**config.mk**
```make
export PLATFORM = ihp-sg13g2
export DESIGN_NAME = alarm_trigger_ctrl
export DESIGN_NICKNAME = d
export VERILOG_FILES = /design/src/rtl/rtc_alarm_pkg.sv /design/src/rtl/rise_detect.sv /design/src/rtl/alarm_trigger_ctrl.sv
export SDC_FILE = /design/constraint.sdc
export NUM_CORES = 1
export LEC_CHECK = 0
export ABC_AREA = 0
export BUFFER_PORTS_ARGS = -buffer_cell sg13g2_buf_2
export CORE_UTILIZATION = 25
export CTS_CLUSTER_SIZE = 6
export DETAILED_ROUTE_END_ITERATION = 8
export PLACE_DENSITY = 0.45
export SETUP_SLACK_MARGIN = 0.4
export SLEW_MARGIN = 40
export SYNTH_ARGS = -nofsm -noshare
export SYNTH_HDL_FRONTEND = slang
export SYNTH_SLANG_ARGS = --single-unit
```
**constraint.sdc**
```tcl
create_clock -name clk -period 1.2 [get_ports clk]
set_input_delay 0.06 -clock clk [delete_from_list [all_inputs] [get_ports clk]]
set_output_delay 0.06 -clock clk [all_outputs]
set_load 0.03 [all_outputs]
```
**src/rtl/rtc_alarm_pkg.sv**
```systemverilog
// -----------------------------------------------------------------------------
// rtc_alarm_pkg
// Shared definitions for the RTC countdown alarm path:
//   - alarm FSM state encoding (also exported on alarm_state)
//   - default ring timeout in frames
//   - packed-BCD validity helpers
// -----------------------------------------------------------------------------
package rtc_alarm_pkg;

    // Alarm FSM states; the encodings are visible to software via alarm_state.
    typedef enum logic [1:0] {
        ST_IDLE     = 2'd0,
        ST_ARMED    = 2'd1,
        ST_RINGING  = 2'd2,
        ST_SILENCED = 2'd3
    } alarm_state_e;

    // 600 frames = 10 s at 60 Hz.
    localparam logic [15:0] DEFAULT_TIMEOUT_FRAMES = 16'd600;

    // One BCD digit is valid when it lies in 0..9.
    function automatic logic bcd_digit_ok(input logic [3:0] digit);
        return (digit <= 4'd9);
    endfunction

    // A packed-BCD byte is valid when both of its digits are valid.
    function automatic logic bcd_byte_ok(input logic [7:0] bcd);
        return bcd_digit_ok(bcd[7:4]) && bcd_digit_ok(bcd[3:0]);
    endfunction

endpackage

```
**src/rtl/rise_detect.sv**
```systemverilog
// -----------------------------------------------------------------------------
// rise_detect
// 1-bit rising-edge detector. The input is registered once on clk and the
// output flags a cycle where the input is high but was low one cycle earlier.
// Ports:
//   clk    in  1  clock, posedge
//   reset  in  1  synchronous, active-high; clears the history register
//   i_d    in  1  level input (already synchronised/debounced)
//   o_rise out 1  i_d & ~i_d delayed by one cycle
// -----------------------------------------------------------------------------
module rise_detect (
    input  logic clk,
    input  logic reset,
    input  logic i_d,
    output logic o_rise
);

    logic r_d_q;

    // History register: input value seen on the previous clock.
    always_ff @(posedge clk) begin
        if (reset) begin
            r_d_q <= 1'b0;
        end else begin
            r_d_q <= i_d;
        end
    end

    assign o_rise = i_d & ~r_d_q;

endmodule

```
**src/rtl/alarm_trigger_ctrl.sv**
```systemverilog
// -----------------------------------------------------------------------------
// alarm_trigger_ctrl
// Decides when the alarm overlay is shown. Watches BCD countdown readings from
// the RTC reader and rings when an armed countdown reaches 00:00:00. Ringing
// ends on an acknowledge press or after TIMEOUT_FRAMES frames.
// Ports:
//   clk            in   1  pixel clock, posedge
//   reset          in   1  synchronous, active-high
//   frame_tick     in   1  one pulse per frame
//   timer_valid    in   1  strobe: timer_hh/mm/ss hold a fresh reading
//   timer_hh/mm/ss in   8  countdown value, packed BCD
//   timer_running  in   1  countdown enabled in RTC
//   ack_btn        in   1  debounced acknowledge button, level
//   activar_alarma out  1  high while RINGING (registered)
//   alarm_state    out  2  current FSM state
//   alarm_count    out  8  RINGING entries since reset, saturating at 255
// -----------------------------------------------------------------------------
module alarm_trigger_ctrl
    import rtc_alarm_pkg::*;
#(
    parameter int unsigned          CNT_W          = 16,
    parameter logic [CNT_W-1:0]     TIMEOUT_FRAMES = DEFAULT_TIMEOUT_FRAMES
) (
    input  logic       clk,
    input  logic       reset,
    input  logic       frame_tick,
    input  logic       timer_valid,
    input  logic [7:0] timer_hh,
    input  logic [7:0] timer_mm,
    input  logic [7:0] timer_ss,
    input  logic       timer_running,
    input  logic       ack_btn,
    output logic       activar_alarma,
    output logic [1:0] alarm_state,
    output logic [7:0] alarm_count
);

    // Last frame count before timeout; wraps harmlessly when TIMEOUT_FRAMES is
    // zero because the timeout term is gated off in that case.
    localparam logic [CNT_W-1:0] TIMEOUT_LAST = TIMEOUT_FRAMES - {{(CNT_W-1){1'b0}}, 1'b1};
    localparam logic             TIMEOUT_EN   = (TIMEOUT_FRAMES != {CNT_W{1'b0}});

    alarm_state_e     r_state;
    alarm_state_e     w_next_state;
    logic             r_activar;
    logic [7:0]       r_alarm_count;
    logic [CNT_W-1:0] r_frame_cnt;

    logic             w_ack_rise;
    logic             w_sample_ok;
    logic             w_is_zero;
    logic             w_is_nonzero;
    logic             w_timeout;
    logic             w_enter_ringing;

    rise_detect u_ack_rise (
        .clk    (clk),
        .reset  (reset),
        .i_d    (ack_btn),
        .o_rise (w_ack_rise)
    );

    // Reading qualification: a strobe with any non-decimal digit is dropped.
    assign w_sample_ok  = timer_valid & bcd_byte_ok(timer_hh)
                                      & bcd_byte_ok(timer_mm)
                                      & bcd_byte_ok(timer_ss);
    assign w_is_zero    = w_sample_ok & (timer_hh == 8'h00)
                                      & (timer_mm == 8'h00)
                                      & (timer_ss == 8'h00);
    assign w_is_nonzero = w_sample_ok & ~w_is_zero;

    assign w_timeout = TIMEOUT_EN & frame_tick & (r_frame_cnt == TIMEOUT_LAST);

    // Next-state logic; within each state the earlier test has priority.
    always_comb begin
        w_next_state = r_state;
        case (r_state)
            ST_IDLE: begin
                // A zero reading here never fires: avoids ringing at power-up.
                if (timer_running & w_is_nonzero) begin
                    w_next_state = ST_ARMED;
                end else begin
                    w_next_state = ST_IDLE;
                end
            end
            ST_ARMED: begin
                if (~timer_running) begin
                    w_next_state = ST_IDLE;
                end else if (w_is_zero) begin
                    w_next_state = ST_RINGING;
                end else begin
                    w_next_state = ST_ARMED;
                end
            end
            ST_RINGING: begin
                if (w_ack_rise | w_timeout) begin
                    w_next_state = ST_SILENCED;
                end else begin
                    w_next_state = ST_RINGING;
                end
            end
            ST_SILENCED: begin
                if (~timer_running) begin
                    w_next_state = ST_IDLE;
                end else if (w_is_nonzero) begin
                    w_next_state = ST_ARMED;
                end else begin
                    w_next_state = ST_SILENCED;
                end
            end
            default: begin
                w_next_state = ST_IDLE;
            end
        endcase
    end

    assign w_enter_ringing = (w_next_state == ST_RINGING) && (r_state != ST_RINGING);

    // State register and registered overlay enable.
    always_ff @(posedge clk) begin
        if (reset) begin
            r_state   <= ST_IDLE;
            r_activar <= 1'b0;
        end else begin
            r_state   <= w_next_state;
            r_activar <= (w_next_state == ST_RINGING);
        end
    end

    // Ring-duration frame counter: restarts on entry, counts ticks while ringing.
    always_ff @(posedge clk) begin
        if (reset) begin
            r_frame_cnt <= {CNT_W{1'b0}};
        end else if (w_enter_ringing) begin
            r_frame_cnt <= {CNT_W{1'b0}};
        end else if ((r_state == ST_RINGING) && frame_tick) begin
            r_frame_cnt <= r_frame_cnt + {{(CNT_W-1){1'b0}}, 1'b1};
        end else begin
            r_frame_cnt <= r_frame_cnt;
        end
    end

    // Saturating count of ARMED->RINGING transitions.
    always_ff @(posedge clk) begin
        if (reset) begin
            r_alarm_count <= 8'd0;
        end else if ((r_state == ST_ARMED) && (w_next_state == ST_RINGING)
                     && (r_alarm_count != 8'd255)) begin
            r_alarm_count <= r_alarm_count + 8'd1;
        end else begin
            r_alarm_count <= r_alarm_count;
        end
    end

    assign activar_alarma = r_activar;
    assign alarm_state    = r_state;
    assign alarm_count    = r_alarm_count;

endmodule
```
==> impl_metrics.sql, run 1 <==
INSERT INTO impl_metrics (metric_group, metric, value, unit) VALUES
('status', 'status', 'completed', ''),
('routing', 'drc', '0', ''),
('floorplanning', 'dieWidth', '142', 'um'),
('critical_path', 'type_of_origin_of_the_critical_path', 'flip-flop', ''),
('layout', 'num-fill-cells', '776', ''),
('sta', 'period_needed', '1.11', 'ns'),
('critical_path', 'crit_path_max_fanout', '4', ''),
('grt', 'track_usage', '0.0386', ''),
('routing', 'wl_metal2', '2940', 'um'),
('layout', 'layout.cell_area.non_filler', '3950', 'um^2'),
('critical_path', 'critical_path.top_delay_family', 'simple AND/OR/NAND/NOR gates', ''),
('power', 'vdd_drop_max', '3.01', 'mV'),
('sta', 'post-route-worst-setup-slack', '0.0929', 'ns'),
('clock_network', 'clock_latency', '0.20', 'ns'),
('critical_path', 'endpoint_kind', 'flip-flop', ''),
('synth', 'post_synth_num_cell_types', '31', ''),
('synth', 'synth_comb_area_leader', 'simple AND/OR/NAND/NOR gates', ''),
('place', 'detailed_place_hpwl', '4400', 'um'),
('synth', 'synth.area.mux_share', '0.0188', ''),
('sta', 'slew-limit-headroom', '0.916', ''),
('critical_path', 'crit_path_max_incr_delay', '0.20', 'ns'),
('critical_path', 'critical_path_buf_inv_count', '1', ''),
('place', 'io_buffer_count', '40', ''),
('sta', 'worst_pin_slew', '0.210', 'ns'),
('routing', 'metal4_wirelength', '9', 'um'),
('layout', 'syn2layout_area_growth', '36.7', '%'),
('routing', 'num_vias', '1446', ''),
('critical_path', 'cp_data_required_time', '1.28', 'ns'),
('floorplanning', 'ioPinCount', '41', ''),
('floorplanning', 'initial_core_util', '0.255', ''),
('critical_path', 'worst_path_max_delay_cell', 'sg13g2_dfrbpq_1', ''),
('power', 'power_leakage', '469', 'nW'),
('floorplanning', 'placement_rows', '28', ''),
('run', 'max_cap_violations', '0', ''),
('sta', 'number_of_max_fanout_violations_in_the_final_report', '0', ''),
('hold_path', 'worst_hold_startpoint', 'ack_btn', ''),
('routing', 'drt-wirelength-per-cell', '19.4', 'um'),
('floorplanning', 'die_area', '20300', 'um^2'),
('synth', 'yosys_warnings', '1', ''),
('clock_network', 'cts_tree', 'built', ''),
('synth', 'ys_seq_area_frac', '0.475', ''),
('critical_path', 'r2r_setup_slack', '0.09', 'ns'),
('layout', 'nNetsFinal', '312', ''),
('routing', 'drt_first_pass_iters', '4', ''),
('critical_path', 'crit_path_start', 'r_frame_cnt[2]$_SDFFE_PP0P_', ''),
('synth', 'post_synthesis_compound_gate_area_fraction', '0.0590', ''),
('sta', 'timing.clock.skew', '0.00225', 'ns'),
('synth', 'ys_ff_latch', '28', ''),
('place', 'dp_worst_setup_slack', '-0.0558', 'ns'),
('routing', 'vias_per_cell', '5.11', ''),
('sta', 'timing.fmax', '903', 'MHz'),
('floorplanning', 'tapCellCount', '0', ''),
('critical_path', 'cp.arrival', '1.19', 'ns'),
('clock_network', 'clkTransAtPathRegs', '0.05', 'ns'),
('sta', 'finalHoldViolCount', '0', ''),
('grt', 'grt_antenna_before_repair', '0', ''),
('floorplanning', 'design.core.area', '11300', 'um^2'),
('clock_network', 'cts.sink_count', '28', ''),
('critical_path', 'path_cells', 'nand4_1 -> buf_2 -> nor4_2 -> nand4_1 -> xor2_1 -> nor2_1', ''),
('synth', 'synth_area_per_cell', '16.4', 'um^2'),
('synth', 'mappedNetlistArea', '2890', 'um^2'),
('clock_network', 'numCtsBuffers', '5', ''),
('sta', 'setup-violations-final', '0', ''),
('sta', 'final.period_utilization', '0.923', ''),
('synth', 'synthesized_instance_count', '176', ''),
('routing', 'drtAntennaViolNets', '0', ''),
('routing', 'initialDrtViolationCount', '69', ''),
('sta', 'worst_hold_slack', '0.0254', 'ns'),
('grt', 'grt_pass1_wl', '8790', 'um'),
('hold_path', 'hold_path.class', 'input port to flip-flop', ''),
('power', 'power_density', '442', 'nW/um^2');
[area by class of cell]
cell class,instances,area [um^2],share of cell area
Tie cell,28,203,0.0514
Timing Repair Buffer,76,679,0.172
Inverter,10,54.4,0.0138
Clock buffer,8,94.3,0.0239
Multi-Input combinational cell,133,1530,0.389
Sequential cell,28,1380,0.350
[report_power, final]
part / switching (mW) / internal, mW
sequential: 0.000469 / 1.26
combinational: 0.0514 / 0.0428
clock: 0.209 / 0.183
total: 0.261 / 1.48
[registers in the layout, indices dropped and copies added (netlist names)]
register          cells
r_frame_cnt          16
alarm_state           2
u_ack_rise.r_d_q      1
activar_alarma        1
alarm_count           8
[synth_stat cells (3+ instances only)]
master | number | area (um^2)
sg13g2_a21oi_1 | 6 | 54.4
sg13g2_and2_1 | 4 | 36.3
sg13g2_and3_1 | 5 | 63.5
sg13g2_dfrbpq_1 | 28 | 1370
sg13g2_inv_1 | 10 | 54.4
sg13g2_mux2_1 | 3 | 54.4
sg13g2_nand2_1 | 8 | 58.1
sg13g2_nand3_1 | 9 | 81.6
sg13g2_nand4_1 | 13 | 142
sg13g2_nor2_1 | 25 | 181
sg13g2_nor2b_1 | 5 | 45.4
sg13g2_nor3_1 | 9 | 81.6
sg13g2_nor4_1 | 8 | 87.1
sg13g2_nor4_2 | 4 | 87.1
sg13g2_o21ai_1 | 7 | 63.5
sg13g2_xnor2_1 | 9 | 131
sg13g2_xor2_1 | 7 | 102
[timing repair]
item	4_1_cts	5_1_grt
setup buffers	6	6
endpoints found under the setup margin	26	27
pin swaps	11	9
gates resized for setup	6	8
[worst min-delay path, delay by kind of cell]
family        cells  cell delay (ns)
buf+inv           2             0.10
simple gates      1             0.03
[metal layers]
metal	global-route usage	part of all wire	vias up
Metal2	0.0864	0.53	607
Metal3	0.0693	0.46	2
Metal1	-	-	837
Metal4	0	0.0016	0
Metal5	0	0	-
[cells in the final DEF, fill, tap and decap left out, drive strengths merged]
master,netlist,routed
a21o,1,1
a21oi,6,6
a221oi,2,2
a22oi,1,1
and2,4,4
and3,5,5
and4,1,1
buf,4,84
dfrbpq,28,28
inv,10,10
mux2,3,3
nand2,8,8
nand2b,1,1
nand3,9,9
nand4,13,13
nor2,25,25
nor2b,5,5
nor3,9,9
nor4,12,12
o21ai,7,7
or2,3,3
or3,1,1
or4,1,1
tiehi,1,28
xnor2,9,9
xor2,7,7
[worst paths after layout]
check	end	depth (start not counted)
worst max register to register	r_frame_cnt[11]$_SDFFE_PP0P_	6
worst max-delay path	r_frame_cnt[11]$_SDFFE_PP0P_	6
worst min register to register	alarm_count[7]$_SDFFE_PP0P_	2
worst min-delay path	u_ack_rise.r_d_q$_SDFF_PP0_	3
[logic make-up (layout without fill, tap and decap cells)]
kind of cell	count (synthesis)	in the layout
buffers and inverters	14	94
XOR/XNOR	16	16
other	1	28
flip-flops	28	28
AND/OR/NAND/NOR	97	97
multiplexers	3	3
AO/OA/AOI/OAI	17	17
[metrics by stage]
stage                     utilization  instances  power [mW]  TNS [ns]
after floorplan                     -        203        1.32         0
after global placement          0.327        263        1.37   -0.0289
after detailed placement        0.327        263        1.37    -0.179
after CTS                       0.342        277        1.77         0
after global routing            0.349        283        1.80         0
final                           0.349        283        1.75         0
Note: power is estimated with default switching activity, not from simulation.
==> run 2, diff against run 1 <==
Settings changed: CAP_MARGIN from default to 5, CORE_ASPECT_RATIO from default to 1.5.
==> impl_metrics.sql, run 2 (same netlist as run 1, synthesis figures left out) <==
INSERT INTO impl_metrics (metric_group, metric, value, unit) VALUES
('clock_network', 'clkTransAtPathRegs', '0.05', 'ns'),
('power', 'power_density', '429', 'nW/um^2'),
('critical_path', 'type_of_origin_of_the_critical_path', 'flip-flop', ''),
('critical_path', 'path_common_cell', 'sg13g2_buf_2', ''),
('power', 'power.net_switching', '0.267', 'mW'),
('grt', 'grt_antenna_before_repair', '0', ''),
('run', 'max_cap_violations', '0', ''),
('critical_path', 'path_class', 'flip-flop to flip-flop', ''),
('layout', 'registers.top_by_ff_count', 'r_frame_cnt', ''),
('power', 'p_clk_frac', '0.225', ''),
('routing', 'drtAntennaViolNets', '0', ''),
('routing', 'num_vias', '1487', ''),
('hold_path', 'hold-path-cell-count', '3', ''),
('sta', 'number_of_max_fanout_violations_in_the_final_report', '0', ''),
('clock_network', 'htreeDepth', '2', ''),
('layout', 'largest_register_ff_count', '16', ''),
('floorplanning', 'dieWidth', '123', 'um'),
('clock_network', 'clock_latency', '0.20', 'ns'),
('critical_path', 'levels_on_crit_path', '8', ''),
('sta', 'slew-limit-headroom', '0.913', ''),
('layout', 'multiInputGateArea', '1540', 'um^2'),
('critical_path', 'cp_data_required_time', '1.28', 'ns'),
('clock_network', 'clk_root_buffer_cell', 'sg13g2_buf_4', ''),
('routing', 'drt-wirelength-per-cell', '19.6', 'um'),
('routing', 'drc', '0', ''),
('critical_path', 'crit_path_max_incr_delay', '0.19', 'ns'),
('floorplanning', 'ioPinCount', '41', ''),
('grt', 'track_usage', '0.0404', ''),
('sta', 'timing.clock.skew', '0.000829', 'ns'),
('sta', 'unrepaired_setup_endpoints_after_global_routing', 'yes', ''),
('place', 'io_buffer_count', '40', ''),
('power', 'power_leakage', '455', 'nW'),
('clock_network', 'max-clock-path-buffers', '2', ''),
('floorplanning', 'initial_core_util', '0.257', ''),
('power', 'vdd_drop_max', '2.72', 'mV'),
('sta', 'worst_hold_slack', '0.0252', 'ns'),
('layout', 'antennaDiodeCount', '0', ''),
('critical_path', 'critical_path.top_delay_family', 'simple AND/OR/NAND/NOR gates', ''),
('grt', 'grt_pass1_wl', '9390', 'um'),
('grt', 'use_metal2', '0.116', ''),
('sta', 'worst_pin_slew', '0.219', 'ns'),
('critical_path', 'worst-r2r-cell-count', '8', ''),
('sta', 'setup-violations-final', '0', ''),
('routing', 'drt-total-wl', '5860', 'um'),
('hold_path', 'hold_path.class', 'input port to flip-flop', ''),
('critical_path', 'endpoint_kind', 'flip-flop', ''),
('clock_network', 'cts.sink_count', '28', ''),
('grt', 'globalRoutemetal4Util', '0', ''),
('sta', 'setup_total_negative_slack', '0', 'ns'),
('sta', 'finalHoldViolCount', '0', ''),
('floorplanning', 'chipHeight', '167', 'um'),
('routing', 'drt_first_pass_iters', '4', ''),
('sta', 'period_needed', '1.11', 'ns'),
('critical_path', 'worst_path_max_delay_cell', 'sg13g2_dfrbpq_2', ''),
('critical_path', 'path_cells', 'nor2b_1 -> nand4_1 -> nor4_2 -> buf_2 -> buf_8 -> buf_2 -> and4_1 -> nor3_1', ''),
('floorplanning', 'tapCellCount', '0', ''),
('floorplanning', 'design.core.area', '11200', 'um^2'),
('routing', 'vias_per_cell', '4.97', ''),
('floorplanning', 'die_area', '20500', 'um^2'),
('layout', 'final_core_util', '0.365', ''),
('clock_network', 'numCtsBuffers', '5', ''),
('grt', 'grt_max_degree', '9', ''),
('routing', 'initialDrtViolationCount', '71', ''),
('grt', 'via_count_of_the_first_global_routing_pass', '1525', ''),
('place', 'detailed_place_hpwl', '4620', 'um'),
('status', 'status', 'completed', ''),
('layout', 'most_used_cells_in_the_layout_excluding_fill_and_tap_cells', 'sg13g2_buf_2 (49), sg13g2_buf_1 (42), sg13g2_tiehi (28), sg13g2_dfrbpq_1 (21), sg13g2_nor2_2 (15)', ''),
('grt', 'grt_remaining_overflow', '0', ''),
('floorplanning', 'placement_rows', '34', ''),
('power', 'combinationalPowerShare', '0.059', ''),
('clock_network', 'cts_tree', 'built', ''),
('grt', 'grt_busiest_layer', 'Metal2', ''),
('sta', 'final.period_utilization', '0.926', ''),
('power', 'overall_power', '1.76', 'mW'),
('sta', 'timing.final.max_slew_violations', '0', ''),
('layout', 'nNetsFinal', '328', ''),
('power', 'reg_power_frac', '0.716', ''),
('layout', 'syn2layout_area_growth', '41.8', '%'),
('power', 'switching_fraction_of_total_power', '0.152', ''),
('layout', 'register_area', '1380', 'um^2'),
('sta', 'timing.fmax', '900', 'MHz'),
('layout', 'num-fill-cells', '760', ''),
('critical_path', 'critical_path_buf_inv_count', '3', ''),
('critical_path', 'cp.arrival', '1.19', 'ns'),
('layout', 'layout.cells.most_common', 'sg13g2_buf_2', ''),
('critical_path', 'crit_path_max_fanout', '6', ''),
('place', 'gp_congestion', '0.493', ''),
('clock_network', 'cts_hold_buf', '0', ''),
('grt', 'groute.layer.metal3.usage', '0.0541', ''),
('power', 'internal_power', '1.49', 'mW'),
('layout', 'drive_above_1_share', '0.318', '');
## run 2: cell count changes in the layout (fill, tap and decap cells not counted), moves of 2 or more
| cell | change |
|---|---|
| sg13g2_buf_1 | +9 |
| sg13g2_buf_2 | +6 |
| sg13g2_nor4_1 | -2 |
| sg13g2_nor4_2 | +2 |
## run 2: area by class of cell
| class | instances | share of cell area |
|---|---|---|
| multi-input combinational | 133 | 0.375 |
| sequential | 28 | 0.338 |
| timing repair buffer | 92 | 0.201 |
| tie | 28 | 0.0496 |
| clock buffer | 8 | 0.0230 |
| inverter | 10 | 0.0133 |
## run 2: what timing repair did
item | 4_1_cts | 5_1_grt
endpoints found under the setup margin | 27 | 27
resized for setup | 7 | 10
setup buffers | 11 | 8
pin swaps | 23 | 16
## run 2: per-layer routing
metal   wire length [um]  share of wire  up-vias
Metal1                 -              -      864
Metal2              3690           0.63      605
Metal3              2120           0.36       18
Metal4                55         0.0094        0
Metal5                 0              0        -
## run 2: worst paths after layout
| check | from | slack (ns) | end |
|---|---|---|---|
| hold / removal | ack_btn | 0.03 | u_ack_rise.r_d_q$_SDFF_PP0_ |
| setup reg to reg | alarm_state[1]$_SDFF_PP0_ | 0.09 | alarm_count[6]$_SDFFE_PP0P_ |
| setup / recovery | alarm_state[1]$_SDFF_PP0_ | 0.09 | alarm_count[6]$_SDFFE_PP0P_ |
| hold reg to reg | alarm_count[6]$_SDFFE_PP0P_ | 0.33 | alarm_count[6]$_SDFFE_PP0P_ |
## run 2: stage by stage
stage	cells	setup slack [ns]	area (um^2)
finish	299	0.0887	4100
global route	299	0.00195	4100
CTS	291	0.0614	3980
detailed placement	272	-0.0980	3770
global placement	272	-0.0510	3770
floorplan	203	0.0853	3210
## run 2: power by group through the flow
stage / clock network, mW / registers [mW] / logic [mW]
after detailed placement: 0 / 1.28 / 0.0968
after floorplan: 0 / 1.28 / 0.0425
after CTS: 0.424 / 1.26 / 0.101
after global placement: 0 / 1.28 / 0.0963
final: 0.395 / 1.26 / 0.104
after global routing: 0.458 / 1.25 / 0.116
## run 2: tightest hold or removal path: stages
cell and delay (ns):
sg13g2_buf_2 0.06, sg13g2_inv_1 0.04, sg13g2_nor2_1 0.04
==> run 3, diff against run 2 <==
Settings changed: MAX_ROUTING_LAYER from default to Metal4.
==> impl_metrics.sql, run 3 (same netlist as run 1, synthesis figures left out) <==
INSERT INTO impl_metrics (metric_group, metric, value, unit) VALUES
('grt', 'via_count_of_the_first_global_routing_pass', '1542', ''),
('place', 'io_buffer_count', '40', ''),
('routing', 'drt_first_pass_iters', '4', ''),
('grt', 'globalRoutemetal4Util', '0', ''),
('routing', 'drc', '0', ''),
('layout', 'layout.cells.most_common', 'sg13g2_buf_2', ''),
('place', 'post-place-cells', '272', ''),
('critical_path', 'worst_path_max_delay_cell', 'sg13g2_dfrbpq_2', ''),
('clock_network', 'htreeDepth', '2', ''),
('routing', 'drt-total-wl', '5860', 'um'),
('power', 'power_density', '427', 'nW/um^2'),
('sta', 'post-route-worst-setup-slack', '0.0720', 'ns'),
('layout', 'instances_no_fill', '299', ''),
('grt', 'grt_busiest_layer', 'Metal2', ''),
('layout', 'syn2layout_area_growth', '42.1', '%'),
('layout', 'largest_register_ff_count', '16', ''),
('sta', 'final.period_utilization', '0.940', ''),
('power', 'power_leakage', '454', 'nW'),
('sta', 'setup-violations-final', '0', ''),
('clock_network', 'max-clock-path-buffers', '2', ''),
('run', 'max_cap_violations', '0', ''),
('floorplanning', 'die_area', '20500', 'um^2'),
('layout', 'drive_above_1_share', '0.321', ''),
('floorplanning', 'initial_core_util', '0.257', ''),
('grt', 'grt_pass1_wl', '9370', 'um'),
('sta', 'number_of_max_fanout_violations_in_the_final_report', '0', ''),
('floorplanning', 'chipHeight', '167', 'um'),
('layout', 'antennaDiodeCount', '0', ''),
('grt', 'grt_max_degree', '9', ''),
('place', 'gp_congestion', '0.614', ''),
('routing', 'initialDrtViolationCount', '58', ''),
('critical_path', 'cp.arrival', '1.21', 'ns'),
('grt', 'use_metal2', '0.115', ''),
('floorplanning', 'design.core.area', '11200', 'um^2'),
('sta', 'timing.final.max_slew_violations', '0', ''),
('critical_path', 'cp_data_required_time', '1.28', 'ns'),
('sta', 'slew-limit-headroom', '0.913', ''),
('critical_path', 'path_cells', 'nor2b_1 -> nand4_1 -> nor4_2 -> buf_2 -> buf_8 -> buf_1 -> and4_1 -> nor3_1', ''),
('power', 'vdd_drop_max', '2.70', 'mV'),
('critical_path', 'type_of_origin_of_the_critical_path', 'flip-flop', ''),
('grt', 'groute.layer.metal3.usage', '0.0543', ''),
('clock_network', 'numCtsBuffers', '5', ''),
('critical_path', 'path_class', 'flip-flop to flip-flop', ''),
('sta', 'period_needed', '1.13', 'ns'),
('floorplanning', 'ioPinCount', '41', ''),
('routing', 'num_vias', '1498', ''),
('place', 'detailed_place_hpwl', '4620', 'um'),
('layout', 'num-fill-cells', '763', ''),
('layout', 'registers.top_by_ff_count', 'r_frame_cnt', ''),
('sta', 'finalHoldViolCount', '0', ''),
('sta', 'unrepaired_setup_endpoints_after_global_routing', 'yes', ''),
('power', 'overall_power', '1.75', 'mW'),
('sta', 'timing.fmax', '887', 'MHz'),
('critical_path', 'crit_path_max_fanout', '6', ''),
('routing', 'drtAntennaViolNets', '0', ''),
('floorplanning', 'tapCellCount', '0', ''),
('clock_network', 'clk_root_buffer_cell', 'sg13g2_buf_4', ''),
('layout', 'most_used_cells_in_the_layout_excluding_fill_and_tap_cells', 'sg13g2_buf_2 (48), sg13g2_buf_1 (43), sg13g2_tiehi (28), sg13g2_dfrbpq_1 (21), sg13g2_nor2_2 (15)', ''),
('clock_network', 'cts_tree', 'built', ''),
('clock_network', 'cts.sink_count', '28', ''),
('grt', 'grt_antenna_before_repair', '0', ''),
('place', 'dp_worst_setup_slack', '-0.0980', 'ns'),
('sta', 'worst_pin_slew', '0.219', 'ns'),
('clock_network', 'clkTransAtPathRegs', '0.05', 'ns'),
('layout', 'nNetsFinal', '328', ''),
('floorplanning', 'placement_rows', '34', ''),
('sta', 'timing.clock.skew', '0.00127', 'ns'),
('routing', 'drt-wirelength-per-cell', '19.6', 'um'),
('grt', 'grt_remaining_overflow', '0', ''),
('routing', 'vias_per_cell', '5.01', ''),
('hold_path', 'hold_path.class', 'input port to flip-flop', ''),
('clock_network', 'clock_latency', '0.20', 'ns'),
('grt', 'track_usage', '0.0562', ''),
('critical_path', 'endpoint_kind', 'flip-flop', ''),
('status', 'status', 'completed', ''),
('floorplanning', 'dieWidth', '123', 'um'),
('critical_path', 'crit_path_max_incr_delay', '0.19', 'ns'),
('sta', 'setup_total_negative_slack', '0', 'ns');
==> run 3: cell types whose count changed in the layout (fill, tap and decap cells not counted) <==
| cell | delta |
|---|---|
| sg13g2_nor3_2 | +1 |
| sg13g2_buf_2 | -1 |
| sg13g2_a21oi_1 | -1 |
| sg13g2_buf_1 | +1 |
| sg13g2_nor3_1 | -1 |
| sg13g2_a21oi_2 | +1 |
==> run 3: worst max-delay path: cells and delay by family (launching register included) <==
kind | cells | cell delay [ns]
buf+inv | 3 | 0.30
flops | 1 | 0.19
simple gates | 5 | 0.53
==> run 3: worst paths after layout <==
| path | from | endpoint | slack, ns | cells after the start |
|---|---|---|---|---|
| worst max-delay path | alarm_state[1]$_SDFF_PP0_ | alarm_count[6]$_SDFFE_PP0P_ | 0.07 | 8 |
| worst min-delay path | ack_btn | u_ack_rise.r_d_q$_SDFF_PP0_ | 0.03 | 3 |
| worst max register to register | alarm_state[1]$_SDFF_PP0_ | alarm_count[6]$_SDFFE_PP0P_ | 0.07 | 8 |
| worst min register to register | alarm_count[6]$_SDFFE_PP0P_ | alarm_count[6]$_SDFFE_PP0P_ | 0.33 | 2 |
==> run 3: per-stage QoR <==
stage / cell area (um^2) / utilization / hold WS, ns
final: 4110 / 0.366 / 0.0255
after global placement: 3770 / 0.336 / 0.240
after CTS: 3980 / 0.355 / 0.0223
after floorplan: 3210 / - / 0.141
after global routing: 4110 / 0.366 / 0.0251
after detailed placement: 3770 / 0.336 / 0.242
==> run 3: routing by layer <==
| metal | vias up | routed length (um) |
|---|---|---|
| Metal5 | - | 0 |
| Metal4 | 0 | 76 |
| Metal3 | 20 | 2120 |
| Metal2 | 614 | 3670 |
| Metal1 | 864 | - |
==> run 3: final cells by class <==
cell class | instances | area (um^2) | area share
inverters | 10 | 54.4 | 0.0133
flip-flops and latches | 28 | 1380 | 0.337
repair buffers | 92 | 820 | 0.200
multi-input cells | 133 | 1550 | 0.377
tie cells | 28 | 203 | 0.0495
clock buffers | 8 | 94.3 | 0.0230
==> run 3: repair_timing <==
action / CTS / global route
pin swaps: 23 / 17
hold buffers: 0 / 0
endpoints found under the hold margin: 0 / 0
setup buffers: 11 / 8
endpoints found under the setup margin: 27 / 27
resized for setup: 7 / 11
==> run 3: power breakdown <==
part | internal, mW | switching, mW | total, mW
Clock | 0.183 | 0.209 | 0.392
Sequential | 1.26 | 0.000509 | 1.26
Combinational | 0.0495 | 0.0544 | 0.104
